[src/rtl/param_long_divider_if.sv]
// Operand/result bundle between datapath control and the long divider.
// Handshake: start_op is taken only while busy=0; done pulses once per accepted operation and the results/flags hold until the next done.
interface param_long_divider_if #(
    parameter int WIDTH = 16
);
    logic             start_op;
    logic             signed_op;
    logic [WIDTH-1:0] dividend;
    logic [WIDTH-1:0] divisor;
    logic [WIDTH-1:0] quotient;
    logic [WIDTH-1:0] remainder;
    logic             done;
    logic             busy;
    logic             div_by_zero;
    logic             overflow;
    logic [1:0]       state_dbg;

    modport master (
        output start_op, signed_op, dividend, divisor,
        input  quotient, remainder, done, busy, div_by_zero, overflow, state_dbg
    );

    modport slave (
        input  start_op, signed_op, dividend, divisor,
        output quotient, remainder, done, busy, div_by_zero, overflow, state_dbg
    );
endinterface

[src/rtl/param_long_divider.sv]
// Multi-cycle restoring divider, signed or unsigned per operation, fixed latency of WIDTH+3 edges
// (divide-by-zero short-cuts to a single edge after accept).
module param_long_divider #(
    parameter int WIDTH = 16,
    parameter int CNT_W = $clog2(WIDTH + 1)
) (
    input  logic               clk,
    input  logic               rst,
    param_long_divider_if.slave bus
);
    localparam logic [1:0] S_IDLE = 2'd0;
    localparam logic [1:0] S_PREP = 2'd1;
    localparam logic [1:0] S_ITER = 2'd2;
    localparam logic [1:0] S_FIX  = 2'd3;

    localparam logic [WIDTH-1:0] MIN_VAL = {1'b1, {(WIDTH-1){1'b0}}};
    localparam logic [CNT_W-1:0] LAST    = CNT_W'(WIDTH - 1);

    logic [1:0]       state;
    logic [CNT_W-1:0] count;
    logic [WIDTH-1:0] dvd_r, dvs_r, dvs_mag, quot, rem;
    logic             signed_r, sign_q, sign_r, dbz_r, ovf_r;
    logic [WIDTH-1:0] quotient_r, remainder_r;
    logic             done_r, dbz_out, ovf_out;

    logic [WIDTH:0]   rem_sh;
    logic             ge;
    logic [WIDTH-1:0] rem_next, dvd_abs, dvs_abs, quot_fix, rem_fix;

    always_comb begin
        // The shifted partial remainder needs WIDTH+1 bits; after the trial
        // subtraction it is always below the divisor and fits in WIDTH bits.
        rem_sh   = {rem, quot[WIDTH-1]};
        ge       = (rem_sh >= {1'b0, dvs_mag});
        rem_next = ge ? (rem_sh[WIDTH-1:0] - dvs_mag) : rem_sh[WIDTH-1:0];
        dvd_abs  = dvd_r[WIDTH-1] ? -dvd_r : dvd_r;
        dvs_abs  = dvs_r[WIDTH-1] ? -dvs_r : dvs_r;
        quot_fix = sign_q ? -quot : quot;
        rem_fix  = sign_r ? -rem : rem;
    end

    always_ff @(posedge clk) begin
        if (rst) begin
            state       <= S_IDLE;
            count       <= '0;
            dvd_r       <= '0;
            dvs_r       <= '0;
            dvs_mag     <= '0;
            quot        <= '0;
            rem         <= '0;
            signed_r    <= 1'b0;
            sign_q      <= 1'b0;
            sign_r      <= 1'b0;
            dbz_r       <= 1'b0;
            ovf_r       <= 1'b0;
            quotient_r  <= '0;
            remainder_r <= '0;
            done_r      <= 1'b0;
            dbz_out     <= 1'b0;
            ovf_out     <= 1'b0;
        end else begin
            done_r <= 1'b0;
            case (state)
                S_IDLE: begin
                    if (bus.start_op) begin
                        dvd_r    <= bus.dividend;
                        dvs_r    <= bus.divisor;
                        signed_r <= bus.signed_op;
                        dbz_r    <= (bus.divisor == '0);
                        ovf_r    <= bus.signed_op && (bus.dividend == MIN_VAL) && (bus.divisor == '1);
                        state    <= (bus.divisor == '0) ? S_FIX : S_PREP;
                    end
                end
                S_PREP: begin
                    // |MIN| = 2^(WIDTH-1) is exact when read back as unsigned.
                    quot    <= signed_r ? dvd_abs : dvd_r;
                    dvs_mag <= signed_r ? dvs_abs : dvs_r;
                    rem     <= '0;
                    sign_q  <= signed_r & (dvd_r[WIDTH-1] ^ dvs_r[WIDTH-1]);
                    sign_r  <= signed_r & dvd_r[WIDTH-1];
                    count   <= '0;
                    state   <= S_ITER;
                end
                S_ITER: begin
                    rem   <= rem_next;
                    quot  <= {quot[WIDTH-2:0], ge};
                    count <= count + 1'b1;
                    if (count == LAST) state <= S_FIX;
                end
                default: begin
                    if (dbz_r) begin
                        quotient_r  <= '1;
                        remainder_r <= dvd_r;
                    end else begin
                        quotient_r  <= quot_fix;
                        remainder_r <= rem_fix;
                    end
                    dbz_out <= dbz_r;
                    ovf_out <= ovf_r;
                    done_r  <= 1'b1;
                    state   <= S_IDLE;
                end
            endcase
        end
    end

    assign bus.quotient    = quotient_r;
    assign bus.remainder   = remainder_r;
    assign bus.done        = done_r;
    assign bus.busy        = (state != S_IDLE);
    assign bus.div_by_zero = dbz_out;
    assign bus.overflow    = ovf_out;
    assign bus.state_dbg   = state;
endmodule

[src/flat_wrapper.sv]
// flat-port wrapper written by rule: the top's interface ports become plain ports
module param_long_divider_flat 
#(
    parameter int WIDTH = 16,
    parameter int CNT_W = $clog2(WIDTH + 1)
)
  (clk, rst, bus_start_op, bus_signed_op, bus_dividend, bus_divisor, bus_quotient, bus_remainder, bus_done, bus_busy, bus_div_by_zero, bus_overflow, bus_state_dbg);
  param_long_divider_if #(.WIDTH(WIDTH)) bus_i ();
  input  logic clk;
  input  logic rst;
  input wire logic [$bits(bus_i.start_op)-1:0] bus_start_op;
  input wire logic [$bits(bus_i.signed_op)-1:0] bus_signed_op;
  input wire logic [$bits(bus_i.dividend)-1:0] bus_dividend;
  input wire logic [$bits(bus_i.divisor)-1:0] bus_divisor;
  output wire logic [$bits(bus_i.quotient)-1:0] bus_quotient;
  output wire logic [$bits(bus_i.remainder)-1:0] bus_remainder;
  output wire logic [$bits(bus_i.done)-1:0] bus_done;
  output wire logic [$bits(bus_i.busy)-1:0] bus_busy;
  output wire logic [$bits(bus_i.div_by_zero)-1:0] bus_div_by_zero;
  output wire logic [$bits(bus_i.overflow)-1:0] bus_overflow;
  output wire logic [$bits(bus_i.state_dbg)-1:0] bus_state_dbg;
  assign bus_i.start_op = bus_start_op;
  assign bus_i.signed_op = bus_signed_op;
  assign bus_i.dividend = bus_dividend;
  assign bus_i.divisor = bus_divisor;
  assign bus_quotient = bus_i.quotient;
  assign bus_remainder = bus_i.remainder;
  assign bus_done = bus_i.done;
  assign bus_busy = bus_i.busy;
  assign bus_div_by_zero = bus_i.div_by_zero;
  assign bus_overflow = bus_i.overflow;
  assign bus_state_dbg = bus_i.state_dbg;
  param_long_divider #(.WIDTH(WIDTH), .CNT_W(CNT_W)) u_core (.clk(clk), .rst(rst), .bus(bus_i));
endmodule
[config.mk]
export PLATFORM = asap7
export DESIGN_NAME = param_long_divider_flat
export DESIGN_NICKNAME = d
export VERILOG_FILES = /design/src/rtl/param_long_divider_if.sv /design/src/rtl/param_long_divider.sv /design/src/flat_wrapper.sv
export SDC_FILE = /design/constraint.sdc
export NUM_CORES = 1
export LEC_CHECK = 0
export ABC_AREA = 1
export BUFFER_PORTS_ARGS = -buffer_cell BUFx4_ASAP7_75t_R
export CAP_MARGIN = 20
export CORE_MARGIN = 1
export CORE_UTILIZATION = 55
export CORNER = TC
export CTS_BUF_LIST = BUFx16f_ASAP7_75t_R
export CTS_CLUSTER_DIAMETER = 40
export DETAILED_ROUTE_END_ITERATION = 7
export PLACE_DENSITY = 0.76
export RECOVER_POWER = 25
export SETUP_SLACK_MARGIN = 5.0
export SYNTH_ARGS = -nofsm -noshare
export SYNTH_HDL_FRONTEND = slang
export SYNTH_SLANG_ARGS = --single-unit
[constraint.sdc]
# times in ps, capacitances in fF
create_clock -name clk -period 630 [get_ports clk]
set_input_delay 126 -clock clk [delete_from_list [all_inputs] [get_ports clk]]
set_output_delay 126 -clock clk [all_outputs]
set_load 2 [all_outputs]
; Yosys cells after proc, flatten, opt, wreduce, memory -nomap -nowiden
; Cells that the tools add are included.
[word_totals]
register_bits = 127
out_inout_bits = 38
[op_classes]
magnitude_cmp = 1
bitwise_logic = 3
n_reduce_logical = 9
n_eq_ne = 7
n_mux = 17
add_sub_neg = 6
[op_table]
columns = cell, count
row1 = two-way mux 16 bit, 9
row2 = negator 16 bit, 4
row3 = case mux 16 bit (2 select lines), 2
row4 = "equality test 16 bit, second input constant", 2
row5 = >= comparator 17 x 16 -> 1 bit, 1
row6 = logical NOT 16 bit, 1
row7 = subtractor 16 bit, 1
row8 = case mux 5 bit (2 select lines), 1
row9 = two-way mux 2 bit, 3
row10 = case mux 2 bit (3 select lines), 1
row11 = "adder 5 x 1 -> 5 bit, second input constant", 1
row12 = "equality test 5 x 4 -> 1 bit, second input constant", 1
row13 = AND reduction 2 bit, 2
row14 = nonzero test 2 bit, 2
row15 = OR reduction 3 bit, 1
row16 = bitwise AND 1 bit, 2
row17 = "equality test 2 x 1 -> 1 bit, second input constant", 1
row18 = "equality test 2 bit, second input constant", 1
row19 = logical AND 1 bit, 2
row20 = logical NOT 2 bit, 1
row21 = "inequality test 2 x 1 -> 1 bit, second input constant", 1
row22 = "inequality test 2 bit, second input constant", 1
row23 = two-way mux 1 bit, 1
row24 = bitwise XOR 1 bit, 1

; Logic depth before layout (Yosys ltp)
; Gate-level depths: netlist of run 1.
[depth]
ltp_word = 4
mapped_depth = 13

; Least setup slack after synthesis of run 1
; Ideal clock, no wire load.
[synth_path]
path_type = register -> register
from = register u_core.rem[5]
to = register u_core.rem[7]
n_path_buf = 1
stages_incl_launch_ff = 12
required_time_ps = 608.5
setup_time_ps = 21.5
arrival_time_ps = 314.1
setup_slack_ps = 294.4
path_cell_list = DFFHQNx1 > XNOR2x2 > NAND2x1 > NOR2x2 > NAND3x1 > NOR2x1 > NAND2x2 > NAND2x2 > BUFx12f > AOI21x1 > OAI21x1 > AOI21x1
[synth_via]
elab_chain_len = 3
elab_cells_between_ends = 4
[synth_lines]
columns = item, line
row1 = start: declaration, param_long_divider.sv:21  ; logic [WIDTH-1:0] dvd_r, dvs_r, dvs_mag, quot, rem;
row2 = start signal: assignment, param_long_divider.sv:85  ; rem <= rem_next;
row3 = subtractor 16 bit or >= comparator 17 x 16 -> 1 bit (tied branches), "param_long_divider.sv:35, param_long_divider.sv:34"
row4 = two-way mux 16 bit *, param_long_divider.sv:35  ; rem_next = ge ? (rem_sh[WIDTH-1:0] - dvs_mag) : rem_sh[WIDTH-1:0];
row5 = case mux 16 bit (2 select lines) *, param_long_divider.sv:63  ; case (state)
; Mark *: on every way between the ends. The rest lies on a longest branch, timed or not.
; A chain may end at the register's enable or synchronous reset.

; Worst setup path in the final report of run 1
[layout_path]
from = register u_core.state[1] (netlist: u_core.bus.state_dbg[1])
to = register u_core.rem[10]
[layout_via]
elab_chain_len = 2
elab_cells_between_ends = 4
[layout_lines]
columns = item, line
row1 = start: declaration, param_long_divider.sv:19  ; logic [1:0] state;
row2 = start signal: assignment, param_long_divider.sv:71  ; state <= (bus.divisor == '0) ? S_FIX : S_PREP;
row3 = equality test 2 bit or equality test 2 x 1 -> 1 bit (tied branches), param_long_divider.sv:63
row4 = case mux 16 bit (2 select lines) or nonzero test 2 bit (tied branches), --
; Parallel ways exist; a longest one is shown, timed or not.

==> results of run 1 <==
cell families after synthesis:
group	after synthesis	synth area share
xor+xnor	52	0.0663
compound gates	419	0.354
fa+ha+maj	1	0.00160
buf+inv	216	0.0929
simple gates	255	0.195
flops	127	0.290
per-stage QoR:
| stage | utilization | instance area [sq um] | hold WS, ps |
|---|---|---|---|
| floorplan | - | 128 | 51.4 |
| global placement | 0.585 | 134 | 52.7 |
| detailed placement | 0.585 | 134 | 53.2 |
| CTS | 0.615 | 141 | 53.3 |
| global route | 0.614 | 141 | 56.4 |
| finish | 0.614 | 141 | 53.1 |
cell type report:
type                    count  share of cell area
clock inverters            11             0.00538
repair buffers             81              0.0576
clock buffers              19              0.0432
well taps                 112              0.0232
inverters                 156              0.0492
flip-flops and latches    127               0.263
multi-input cells         727               0.559
where the power goes:
group	leakage (uW)	switching [uW]	internal, uW
Clock	0.0105	115	211
Sequential	0.0282	26.9	269
Combinational	0.0985	179	120
worst min-delay path by stage:
stage	start	end	slack [ps]	cells past startpoint
3_3_place_gp	u_core.bus.overflow	u_core.bus.overflow	53	1
4_1_cts	u_core.bus.overflow	u_core.bus.overflow	53	1
6_report	u_core.bus.overflow	u_core.bus.overflow	53	1
3_5_place_dp	u_core.bus.overflow	u_core.bus.overflow	53	1
5_1_grt	u_core.bus.overflow	u_core.bus.overflow	56	1
2_1_floorplan	u_core.bus.overflow	u_core.bus.overflow	51	1
routing by layer:
| layer | share of wire | global-route usage | vias to the layer above |
|---|---|---|---|
| M1 | - | - | 3610 |
| M2 | 0.42 | 0.258 | 4963 |
| M3 | 0.49 | 0.205 | 418 |
| M4 | 0.077 | 0.0247 | 52 |
| M5 | 0.017 | 0.0206 | 0 |
| M6 | 0 | 0 | 0 |
| M7 | 0 | 0 | - |
cell usage in the layout, fill, tap and decap left out, types with 3 or more instances in the layout:
| cell | instances |
|---|---|
| NOR3x1 | 9 |
| INVx1 | 150 |
| AO22x1 | 10 |
| NAND2x2 | 5 |
| BUFx16f | 19 |
| OR3x1 | 8 |
| XNOR2x2 | 4 |
| OA22x2 | 6 |
| OR2x2 | 5 |
| AOI21x1 | 133 |
| OR4x1 | 4 |
| NOR2x2 | 3 |
| NAND3x1 | 15 |
| NAND2x1 | 77 |
| INVx2 | 11 |
| AND2x2 | 29 |
| AOI22x1 | 3 |
| AO21x1 | 102 |
| AND3x1 | 19 |
| NOR2x1 | 64 |
| BUFx4 | 73 |
| DFFHQNx1 | 127 |
| INVx3 | 4 |
| OA21x2 | 94 |
| AND4x1 | 13 |
| BUFx3 | 6 |
| OAI21x1 | 61 |
| XNOR2x1 | 7 |
| OA211x2 | 7 |
| XOR2x2 | 40 |
flip-flops by register name, summed over array words and instances, names as in the netlist, 2 cells and up:
name,count
u_core.count,5
u_core.dvs_mag,16
u_core.dvd_r,16
u_core.bus.quotient,16
u_core.rem,16
u_core.bus.state_dbg,2
u_core.quot,16
u_core.bus.remainder,16
u_core.dvs_r,16
cell usage after synthesis (all sizes together):
| cell type | n | share of area |
|---|---|---|
| AOI22 | 3 | 0.0034 |
| AOI221 | 2 | 0.0032 |
| OA21 | 94 | 0.075 |
| NAND2 | 82 | 0.058 |
| OR2 | 5 | 0.0034 |
| AO221 | 1 | 0.0011 |
| AO22 | 10 | 0.010 |
| XNOR2 | 11 | 0.015 |
| AND2 | 31 | 0.022 |
| NAND3 | 15 | 0.019 |
| INV | 156 | 0.054 |
| FA | 1 | 0.0016 |
| OR5 | 1 | 0.00091 |
| AND4 | 13 | 0.010 |
| AOI21 | 133 | 0.12 |
| OR3 | 8 | 0.0055 |
| AND5 | 1 | 0.00091 |
| AND3 | 19 | 0.013 |
| NOR3 | 9 | 0.011 |
| BUF | 60 | 0.039 |
| NOR2 | 67 | 0.047 |
| OR4 | 4 | 0.0032 |
| OA22 | 6 | 0.0069 |
| OAI21 | 61 | 0.056 |
| AO21 | 102 | 0.070 |
| DFFHQN | 127 | 0.29 |
| OA211 | 7 | 0.0064 |
| XOR2 | 41 | 0.052 |
worst max-delay path, stage by stage, from the launching register on:
cell and delay [ps]:
DFFHQNx1 77, INVx1 68, NOR2x1 29, BUFx3 55
NOR2x1 60, BUFx3 55, NAND2x1 19, AOI21x1 13
==> impl_summary.log, run 1 <==
INFO  metric finalWeightedCongestion = 0.583
INFO  metric m4WireLength = 194 microns
INFO  metric yosysSeqAreaShare = 0.290
INFO  metric core_area = 229 sq um
INFO  metric worstReg2RegEnd = u_core.rem[10]
INFO  metric critical_path_rt = 667 ps
INFO  metric layout.filler_cells = 1193
INFO  metric netlist_area = 128 sq um
INFO  metric wl_m2 = 1060 microns
INFO  metric depth_of_the_worst_register_to_register_path = 7
INFO  metric area.growth.synth_to_final = 10.4%
INFO  metric synth_seq_cells = 127
INFO  metric detail_route.drc_violations = 0
INFO  metric reg2reg_from = u_core.bus.state_dbg[1]
INFO  metric dieHeight = 17.2 microns
INFO  metric mapped_nets = 1107
INFO  metric route.final.wire_length = 2530 microns
INFO  metric tns = 0 ps
INFO  metric ir_worst_vdd = 3260 uV
INFO  metric detailroute.via_count = 9043
INFO  metric footprint_of_the_multi_input_gates = 78.7 sq um
INFO  metric rsz0062_at_grt = no
INFO  metric synth_warnings = 1
INFO  metric design_power_total = 920 uW
INFO  metric num_antenna_cells = 0
INFO  metric hold_path.class = flip-flop to flip-flop
INFO  metric worst_setup_start_kind = flip-flop
INFO  metric post_cts.repair.setup_buffers = 0
INFO  metric final_hold_viol_count = 0
INFO  metric detail_route.wl_per_cell = 2.05 microns
INFO  metric max-cap-violations = 0
INFO  metric floorplan.die.width = 17.2 microns
INFO  metric endpoint_kind = flip-flop
INFO  metric setup.worst_path.start = u_core.bus.state_dbg[1]
INFO  metric clkSlewWorstSetupHoldPaths = 12 ps
INFO  metric setup.worst_path.class = flip-flop to flip-flop
INFO  metric timing.critical_path.to = u_core.rem[10]
INFO  metric layout.area.seq = 37.0 sq um
INFO  metric finalCritPeriodShare = 0.663
INFO  metric h-tree-depth = 4
INFO  metric cts.repair.resized = 0
INFO  metric drive_gt1_frac = 0.278
INFO  metric grt.total_usage = 0.104
INFO  metric drt-initial-drc-count = 125
INFO  metric detailedPlace.worstSlack = 218 ps
INFO  metric timing_max_transition_violations_final = 0
INFO  metric cts_max_path_buffers = 2
INFO  metric detailed_place_hpwl = 1970 microns
INFO  metric layout_min_cycle_time = 418 ps
INFO  metric grt_first_pass_wirelength = 4080 microns
INFO  metric first_global_vias = 8135
INFO  metric rows = 56
INFO  metric drt.antenna.violating_nets = 0
INFO  metric timing.final.ws_setup = 212 ps
INFO  metric worst_ep_arrival_time = 455 ps
INFO  metric dieArea = 297 sq um
INFO  metric m3WireLength = 1230 microns
INFO  metric power_density_relative_to_cell_area = 6530 nW/um^2
INFO  metric setup-violations-final = 0
INFO  metric synthCells = 1070
INFO  metric finalClockSkew = 7.54 ps
INFO  metric tritoncts_num_sinks = 127
INFO  metric max-slew-margin-rel = 0.306
INFO  metric nets = 1147
INFO  metric ioPinCount = 74
INFO  metric grt-ovfl-total = 0
INFO  metric synthDistinctLibCells = 39
INFO  metric dp.cells = 1203
INFO  metric via_density_per_instance = 7.33
INFO  metric max_freq = 2400 MHz
INFO  metric grt_max_degree = 59
INFO  metric critPathMaxFanout = 28
INFO  metric port-buffer-count = 73
INFO  metric worst-r2r-setup-slack = 212 ps
INFO  metric clock_latency = 60 ps
INFO  metric power.static_leakage = 0.137 uW
INFO  metric synth.avg_cell_area = 0.119 sq um
INFO  metric outcome = complete, no violations
INFO  metric detailedRoute.firstPassIterationCount = 3
INFO  metric cts_tree = built
INFO  metric clock-root-buffer = BUFx16f
INFO  metric final-instance-count-excl-fill = 1233
INFO  metric postCtsHoldBufs = 0
INFO  metric initial_utilization = 0.556
INFO  metric numCtsBuffers = 17
INFO  metric tightestPinTransition = 222 ps
Note: power is estimated with default switching activity, not from simulation.
==> run 2, diff against run 1 <==
--- a/config.mk
+++ b/config.mk
@@ -5,7 +5,7 @@
 export SDC_FILE = /design/constraint.sdc
 export NUM_CORES = 1
 export LEC_CHECK = 0
-export ABC_AREA = 1
+export ABC_AREA = 0
 export BUFFER_PORTS_ARGS = -buffer_cell BUFx4_ASAP7_75t_R
 export CAP_MARGIN = 20
 export CORE_MARGIN = 1
@@ -14,7 +14,7 @@
 export CTS_BUF_LIST = BUFx16f_ASAP7_75t_R
 export CTS_CLUSTER_DIAMETER = 40
 export DETAILED_ROUTE_END_ITERATION = 7
-export PLACE_DENSITY = 0.76
+export PLACE_DENSITY = 0.79
 export RECOVER_POWER = 25
 export SETUP_SLACK_MARGIN = 5.0
 export SYNTH_ARGS = -nofsm -noshare
==> constraint.sdc (replaced) <==
# times in ps, capacitances in fF
create_clock -name clk -period 380 [get_ports clk]
set_input_delay 76 -clock clk [delete_from_list [all_inputs] [get_ports clk]]
set_output_delay 76 -clock clk [all_outputs]
set_load 2 [all_outputs]
==> impl_summary.log, run 2 <==
INFO  metric synthDistinctLibCells = 42 (+7.7%)
INFO  metric via_density_per_instance = 7.53 (+2.6%)
INFO  metric clock_latency = 72 ps (+12 ps)
INFO  metric detailed_place_hpwl = 1770 microns (-9.8%)
INFO  metric tightestPinTransition = 134 ps (-88.4 ps)
INFO  metric initial_utilization = 0.559 (+0.00241)
INFO  metric num_antenna_cells = 0 (unchanged)
INFO  metric synth_commonest_cells = 127 x DFFHQNx1, 103 x INVx1, 90 x OA211x2, 69 x AO21x1, 63 x NAND2x1
INFO  metric hold_path.class = input pin to flip-flop
INFO  metric critPathMaxFanout = 5 (-82%)
INFO  metric wl_m2 = 952 microns (-10%)
INFO  metric detailedPlace.worstSlack = 1.55 ps (-216 ps)
INFO  metric final.hold.worst_slack = 46.8 ps (-6.35 ps)
INFO  metric synth.most_common_cell = DFFHQNx1
INFO  metric yosys-top-cells-area = DFFHQNx1 32%, OA211x2 9.1%, XNOR2x2 7.3%, AO21x1 5.2%, NAND2x1 4.8%
INFO  metric layout.cells.most_common = DFFHQNx1
INFO  metric port-buffer-count = 73 (unchanged)
INFO  metric setup.worst_path.start = u_core.dvs_mag[6]
INFO  metric postLayoutCellArea = 137 sq um (-3.1%)
INFO  metric floorplan.die.width = 16.5 microns (-4.2%)
INFO  metric drt-initial-drc-count = 177 (+42%)
INFO  metric mapped_nets = 952 (-14%)
INFO  metric p_switching = 434 uW (+35%)
INFO  metric outcome = finished, violations left
INFO  metric grt.total_usage = 0.110 (+0.00583)
INFO  metric cts_tree = built
INFO  metric first_global_vias = 7712 (-5.2%)
INFO  metric core_area = 207 sq um (-9.7%)
INFO  metric synth.avg_cell_area = 0.126 sq um (+6.0%)
INFO  metric layout_min_cycle_time = 383 ps (-34.1 ps)
INFO  metric worst_setup_start_kind = flip-flop
INFO  metric synth_seq_cells = 127 (unchanged)
INFO  metric ys_dominant_reg_cell = DFFHQNx1
INFO  metric ir_worst_vdd = 4730 uV (+45%)
INFO  metric max-cap-violations = 0 (unchanged)
INFO  metric clkSlewWorstSetupHoldPaths = 12 ps (about the same)
INFO  metric synth.largest_area_cell = DFFHQNx1
INFO  metric cts_max_path_buffers = 2 (unchanged)
INFO  metric dieArea = 272 sq um (-8.3%)
INFO  metric grt_first_pass_wirelength = 3800 microns (-6.8%)
INFO  metric timing_max_transition_violations_final = 0 (unchanged)
INFO  metric synthCells = 915 (-14%)
INFO  metric m3WireLength = 1170 microns (-5.1%)
INFO  metric numCtsBuffers = 17 (unchanged)
INFO  metric rsz0062_at_grt = yes
INFO  metric drive_gt1_frac = 0.458 (+0.180)
INFO  metric finalCritPeriodShare = 1.01 (+0.346)
INFO  metric setup.worst_path.class = flip-flop to flip-flop
INFO  metric netlist_area = 116 sq um (-9.3%)
INFO  metric timing.hold.worst.start = bus_dividend[9]
INFO  metric final_hold_viol_count = 0 (unchanged)
INFO  metric postCtsHoldBufs = 0 (unchanged)
INFO  metric area.growth.synth_to_final = 18.1%
INFO  metric violations = setup timing
INFO  metric layout.filler_cells = 1027 (-14%)
INFO  metric critical_path_rt = 422 ps (-246 ps)
INFO  metric layout_common_cells = 126 x DFFHQNx1, 101 x INVx1, 90 x OA211x2, 73 x BUFx4, 69 x AO21x1
INFO  metric max-slew-margin-rel = 0.582 (+0.276)
INFO  metric async_flop_share = 0 (unchanged)
INFO  metric yosysSeqAreaShare = 0.320 (+0.0299)
INFO  metric detailedRoute.firstPassIterationCount = 4 (+1)
INFO  metric grt-ovfl-total = 0 (unchanged)
INFO  metric tritoncts_num_sinks = 127 (unchanged)
INFO  metric internal-power = 1080 uW (+81%)
INFO  metric nets = 1058 (-7.8%)
INFO  metric grt_max_degree = 39 (-34%)
INFO  metric endpoint_kind = flip-flop
INFO  metric detail_route.drc_violations = 0 (unchanged)
INFO  metric rows = 53 (-5.4%)
INFO  metric clock-root-buffer = BUFx16f
INFO  metric design_power_total = 1520 uW (+65%)
INFO  metric dpl_cell_area = 128 sq um (-4.8%)
INFO  metric timing.final.ws_setup = -3.42 ps (-216 ps)
INFO  metric finalWeightedCongestion = 0.580 (-0.67%)
INFO  metric clock_share_of_power = 0.387 (+0.033)
INFO  metric switching_fraction_of_total_power = 0.286 (-0.0627)
INFO  metric reg2reg_from = u_core.dvs_mag[6]
INFO  metric detailroute.via_count = 8571 (-5.2%)
INFO  metric synth_top_area_frac = 0.320 (+0.0299)
INFO  metric power_density_relative_to_cell_area = 11100 nW/um^2 (+70%)
INFO  metric power.combinational.fraction = 0.305 (-0.019)
INFO  metric finalClockSkew = 20.6 ps (+13.0 ps)
INFO  metric pwr-share-seq = 0.308 (-0.014)
INFO  metric h-tree-depth = 4 (unchanged)
INFO  metric drt.antenna.violating_nets = 0 (unchanged)
INFO  metric max_freq = 2610 MHz (+8.9%)
INFO  metric worst_ep_arrival_time = 425 ps (-30 ps)
INFO  metric m4WireLength = 279 microns (+44%)
INFO  metric dieHeight = 16.5 microns (-4.2%)
INFO  metric tns = -3.45 ps (-3.45 ps)
INFO  metric route.final.wire_length = 2430 microns (-3.8%)
INFO  metric ioPinCount = 74 (unchanged)
INFO  metric power.static_leakage = 0.141 uW (+3.0%)
INFO  metric synth_warnings = 1 (unchanged)
INFO  metric detail_route.wl_per_cell = 2.14 microns (+4.2%)
INFO  metric setup-violations-final = 3 (+3)
## run 2: cell count changes after synthesis, moves of 18 or more
cell	previous run	this run
OA21x2	94	26
AND2x2	29	54
XNOR2x2	4	53
AOI21x1	133	5
NOR2x1	64	18
XOR2x2	40	12
OA211x2	7	90
OR2x2	5	29
AO21x1	102	69
OR3x1	8	37
OAI21x1	61	20
AND3x1	19	37
INVx1	150	103
## run 2: final cells by class
| cell class | instances | area [sq um] | area share |
|---|---|---|---|
| Tap cell | 106 | 3.09 | 0.0226 |
| Inverter | 105 | 4.67 | 0.0342 |
| Multi-Input combinational cell | 621 | 69.7 | 0.510 |
| Timing Repair Buffer | 149 | 14.3 | 0.105 |
| Clock inverter | 10 | 1.02 | 0.00747 |
| Sequential cell | 127 | 37.0 | 0.271 |
| Clock buffer | 21 | 6.74 | 0.0493 |
## run 2: per-stage QoR
stage | cells | utilization
6_report | 1139 | 0.660
3_5_place_dp | 1097 | 0.616
4_1_cts | 1132 | 0.656
3_3_place_gp | 1097 | 0.616
2_1_floorplan | 915 | -
5_1_grt | 1139 | 0.660
## run 2: cells by family (layout without fill, tap and decap cells)
group	after synthesis	after routing	synth area share
xor+xnor	78	78	0.110
fa+ha+maj	9	9	0.0108
simple gates	262	262	0.205
compound gates	272	272	0.273
flops	127	127	0.320
buf+inv	167	285	0.0811
## run 2: power groups by stage
| stage | logic [uW] | registers [uW] | clock network (uW) |
|---|---|---|---|
| 2_1_floorplan | 372 | 475 | 0 |
| 3_3_place_gp | 429 | 477 | 0 |
| 3_5_place_dp | 432 | 477 | 0 |
| 4_1_cts | 441 | 468 | 588 |
| 5_1_grt | 478 | 469 | 604 |
| 6_report | 462 | 468 | 588 |
## run 2: what timing repair did
item / in CTS / in global routing
gates resized for setup: 1 / 6
endpoints found under the hold margin: 0 / 0
setup buffers: 4 / 6
pin swaps: 1 / 13
gates cloned: 0 / 1
setup endpoints to repair: 11 / 15
## run 2: final timing paths
check	endpoint	slack (ps)	cells past startpoint
worst max-delay path	u_core.rem[0]	-3	11
worst min-delay path	u_core.dvd_r[9]	47	2
worst max register to register	u_core.rem[0]	-3	11
worst min register to register	u_core.bus.remainder[3]	59	1
## run 2: metal layers
metal | vias up | global-route usage | part of all wire
M1 | 3358 | - | -
M2 | 4634 | 0.274 | 0.39
M3 | 546 | 0.212 | 0.48
M4 | 33 | 0.0296 | 0.11
M5 | 0 | 0.0229 | 0.015
M6 | 0 | 0 | 0
M7 | - | 0 | 0
## run 2: critical path: stages (launching register included)
cell and delay (ps):
DFFHQNx1 64, XNOR2x1 32, AND2x4 23, AO32x1 36, AO211x2 28, AND3x4 26, OA211x2 41, BUFx6f 25
OA21x2 27, XNOR2x1 22, OAI22x1 14, AND2x2 24
==> run 3, diff against run 2 <==
--- a/config.mk
+++ b/config.mk
@@ -14,6 +14,7 @@
 export CTS_BUF_LIST = BUFx16f_ASAP7_75t_R
 export CTS_CLUSTER_DIAMETER = 40
 export DETAILED_ROUTE_END_ITERATION = 7
+export MAX_ROUTING_LAYER = M5
 export PLACE_DENSITY = 0.79
 export RECOVER_POWER = 25
 export SETUP_SLACK_MARGIN = 5.0
==> impl_summary.log, run 3 (synthesis gave the netlist of run 2 again) <==
INFO  metric detailed_place_hpwl = 1750 microns (-1.0%)
INFO  metric timing_max_transition_violations_final = 0 (unchanged)
INFO  metric area.growth.synth_to_final = 17.8%
INFO  metric grt-ovfl-total = 0 (unchanged)
INFO  metric critPathMaxFanout = 5 (unchanged)
INFO  metric grt_first_pass_wirelength = 3750 microns (-1.3%)
INFO  metric final_hold_viol_count = 0 (unchanged)
INFO  metric floorplan.die.width = 16.5 microns (unchanged)
INFO  metric worst_ep_arrival_time = 425 ps (about the same)
INFO  metric tns = -1.82 ps (+1.63 ps)
INFO  metric clock-root-buffer = BUFx16f
INFO  metric postLayoutCellArea = 136 sq um (-0.26%)
INFO  metric drive_gt1_frac = 0.460 (+0.00246)
INFO  metric via_density_per_instance = 7.52 (about the same)
INFO  metric worst-r2r-setup-slack = -2 ps (+2 ps)
INFO  metric grt_max_degree = 39 (unchanged)
INFO  metric ioPinCount = 74 (unchanged)
INFO  metric finalWeightedCongestion = 0.622 (+7.2%)
INFO  metric grt.m3_usage = 0.206 (-0.00620)
INFO  metric tightestPinTransition = 146 ps (+12.1 ps)
INFO  metric num_antenna_cells = 0 (unchanged)
INFO  metric port-buffer-count = 73 (unchanged)
INFO  metric clkSlewWorstSetupHoldPaths = 12 ps (about the same)
INFO  metric max_freq = 2620 MHz (+0.42%)
INFO  metric layout_common_cells = 126 x DFFHQNx1, 100 x INVx1, 90 x OA211x2, 73 x BUFx4, 69 x AO21x1
INFO  metric first_global_vias = 7584 (-1.7%)
INFO  metric dp.cells = 1096 (-0.091%)
INFO  metric layout.filler_cells = 1000 (-2.6%)
INFO  metric finalClockSkew = 14.4 ps (-6.22 ps)
INFO  metric finalCritPeriodShare = 1.00 (-0.00419)
INFO  metric max-slew-margin-rel = 0.545 (-0.0377)
INFO  metric setup-violations-final = 1 (-2)
INFO  metric nets = 1058 (unchanged)
INFO  metric numCtsBuffers = 17 (unchanged)
INFO  metric gr-usage-m2 = 0.276 (+0.00285)
INFO  metric clock_latency = 66 ps (-6 ps)
INFO  metric detailroute.via_count = 8570 (-0.012%)
INFO  metric detailedRoute.firstPassIterationCount = 4 (unchanged)
INFO  metric dieHeight = 16.5 microns (unchanged)
INFO  metric power_density_relative_to_cell_area = 11000 nW/um^2 (-0.79%)
INFO  metric violations = setup timing
INFO  metric rsz0062_at_grt = yes
INFO  metric core_area = 207 sq um (unchanged)
INFO  metric cts_max_path_buffers = 2 (unchanged)
INFO  metric detail_route.drc_violations = 0 (unchanged)
INFO  metric max-cap-violations = 0 (unchanged)
INFO  metric ir_worst_vdd = 4830 uV (+2.2%)
INFO  metric final-instance-count-excl-fill = 1140 (+0.088%)
INFO  metric m4_usage = 0.0259 (-0.00366)
INFO  metric drt.antenna.violating_nets = 0 (unchanged)
INFO  metric initial_utilization = 0.559 (unchanged)
INFO  metric dieArea = 272 sq um (unchanged)
INFO  metric tritoncts_num_sinks = 127 (unchanged)
INFO  metric postCtsHoldBufs = 0 (unchanged)
INFO  metric timing.final.ws_setup = -1.82 ps (+1.59 ps)
INFO  metric power.static_leakage = 0.141 uW (about the same)
INFO  metric layout_min_cycle_time = 382 ps (-1.59 ps)
INFO  metric grt.total_usage = 0.141 (+0.0311)
INFO  metric critical_path_rt = 423 ps (about the same)
INFO  metric layout.cells.most_common = DFFHQNx1
INFO  metric endpoint_kind = flip-flop
INFO  metric detail_route.wl_per_cell = 2.11 microns (-1.2%)
INFO  metric outcome = finished, violations left
INFO  metric hold_path.class = input pin to flip-flop
INFO  metric busiest_layer = M2
INFO  metric h-tree-depth = 4 (unchanged)
INFO  metric dpl_cell_area = 128 sq um (about the same)
INFO  metric route.final.wire_length = 2410 microns (-1.1%)
INFO  metric setup.worst_path.class = flip-flop to flip-flop
INFO  metric fin_util = 0.658 (-0.00169)
INFO  metric worst_setup_start_kind = flip-flop
INFO  metric drt-initial-drc-count = 220 (+24%)
INFO  metric cts_tree = built
INFO  metric rows = 53 (unchanged)
run 3: critical path: stages (launching register included):
cell and delay [ps]:
DFFHQNx1 65, XNOR2x1 32, AND2x4 24, AO32x1 32, AO211x2 29, AND3x4 26, OA211x2 42, BUFx6f 25
OA21x2 26, XNOR2x1 21, OAI22x1 14, AND2x2 24
run 3: metrics by stage:
step / hold slack [ps] / total power [uW] / setup WS (ps)
2_1_floorplan: 56.4 / 847 / 0.693
3_3_place_gp: 58.2 / 906 / 6.04
3_5_place_dp: 58.5 / 908 / 0.951
4_1_cts: 50.3 / 1480 / 1.97
5_1_grt: 50.0 / 1540 / -6.60
6_report: 50.5 / 1500 / -1.82
run 3: path summary, 6_finish.rpt:
check	start	to	depth (start not counted)
max reg2reg	u_core.rem[5]	u_core.rem[0]	11
min	bus_dividend[9]	u_core.dvd_r[9]	2
min reg2reg	u_core.bus.quotient[0]	u_core.bus.quotient[0]	1
max	u_core.rem[5]	u_core.rem[0]	11
run 3: area by class of cell:
cell class                 count  area [sq um]  share of cell area
multi-input combinational    621          69.6               0.511
inverter                     105          4.67              0.0342
timing repair buffer         149          14.4               0.106
clock inverter                12         0.933             0.00685
tap                          106          3.09              0.0227
sequential                   127          37.0               0.272
clock buffer                  20          6.42              0.0471
run 3: per-layer routing:
metal / vias to the layer above / wire [microns]
M7: - / 0
M6: 0 / 0
M5: 0 / 37
M4: 49 / 234
M3: 528 / 1140
M2: 4631 / 994
M1: 3362 / -
run 3: power breakdown:
group          total (uW)  switching, uW  leakage [uW]  internal (uW)
clock                 573            202        0.0113            371
sequential            468           30.2        0.0283            438
combinational         461            202         0.102            259
total                1500            434         0.141           1070
run 3: timing repair:
item,CTS,global route
setup endpoints to repair,8,14
resized for setup,2,8
setup buffers,3,8
gates cloned,0,1
pin swaps,2,10
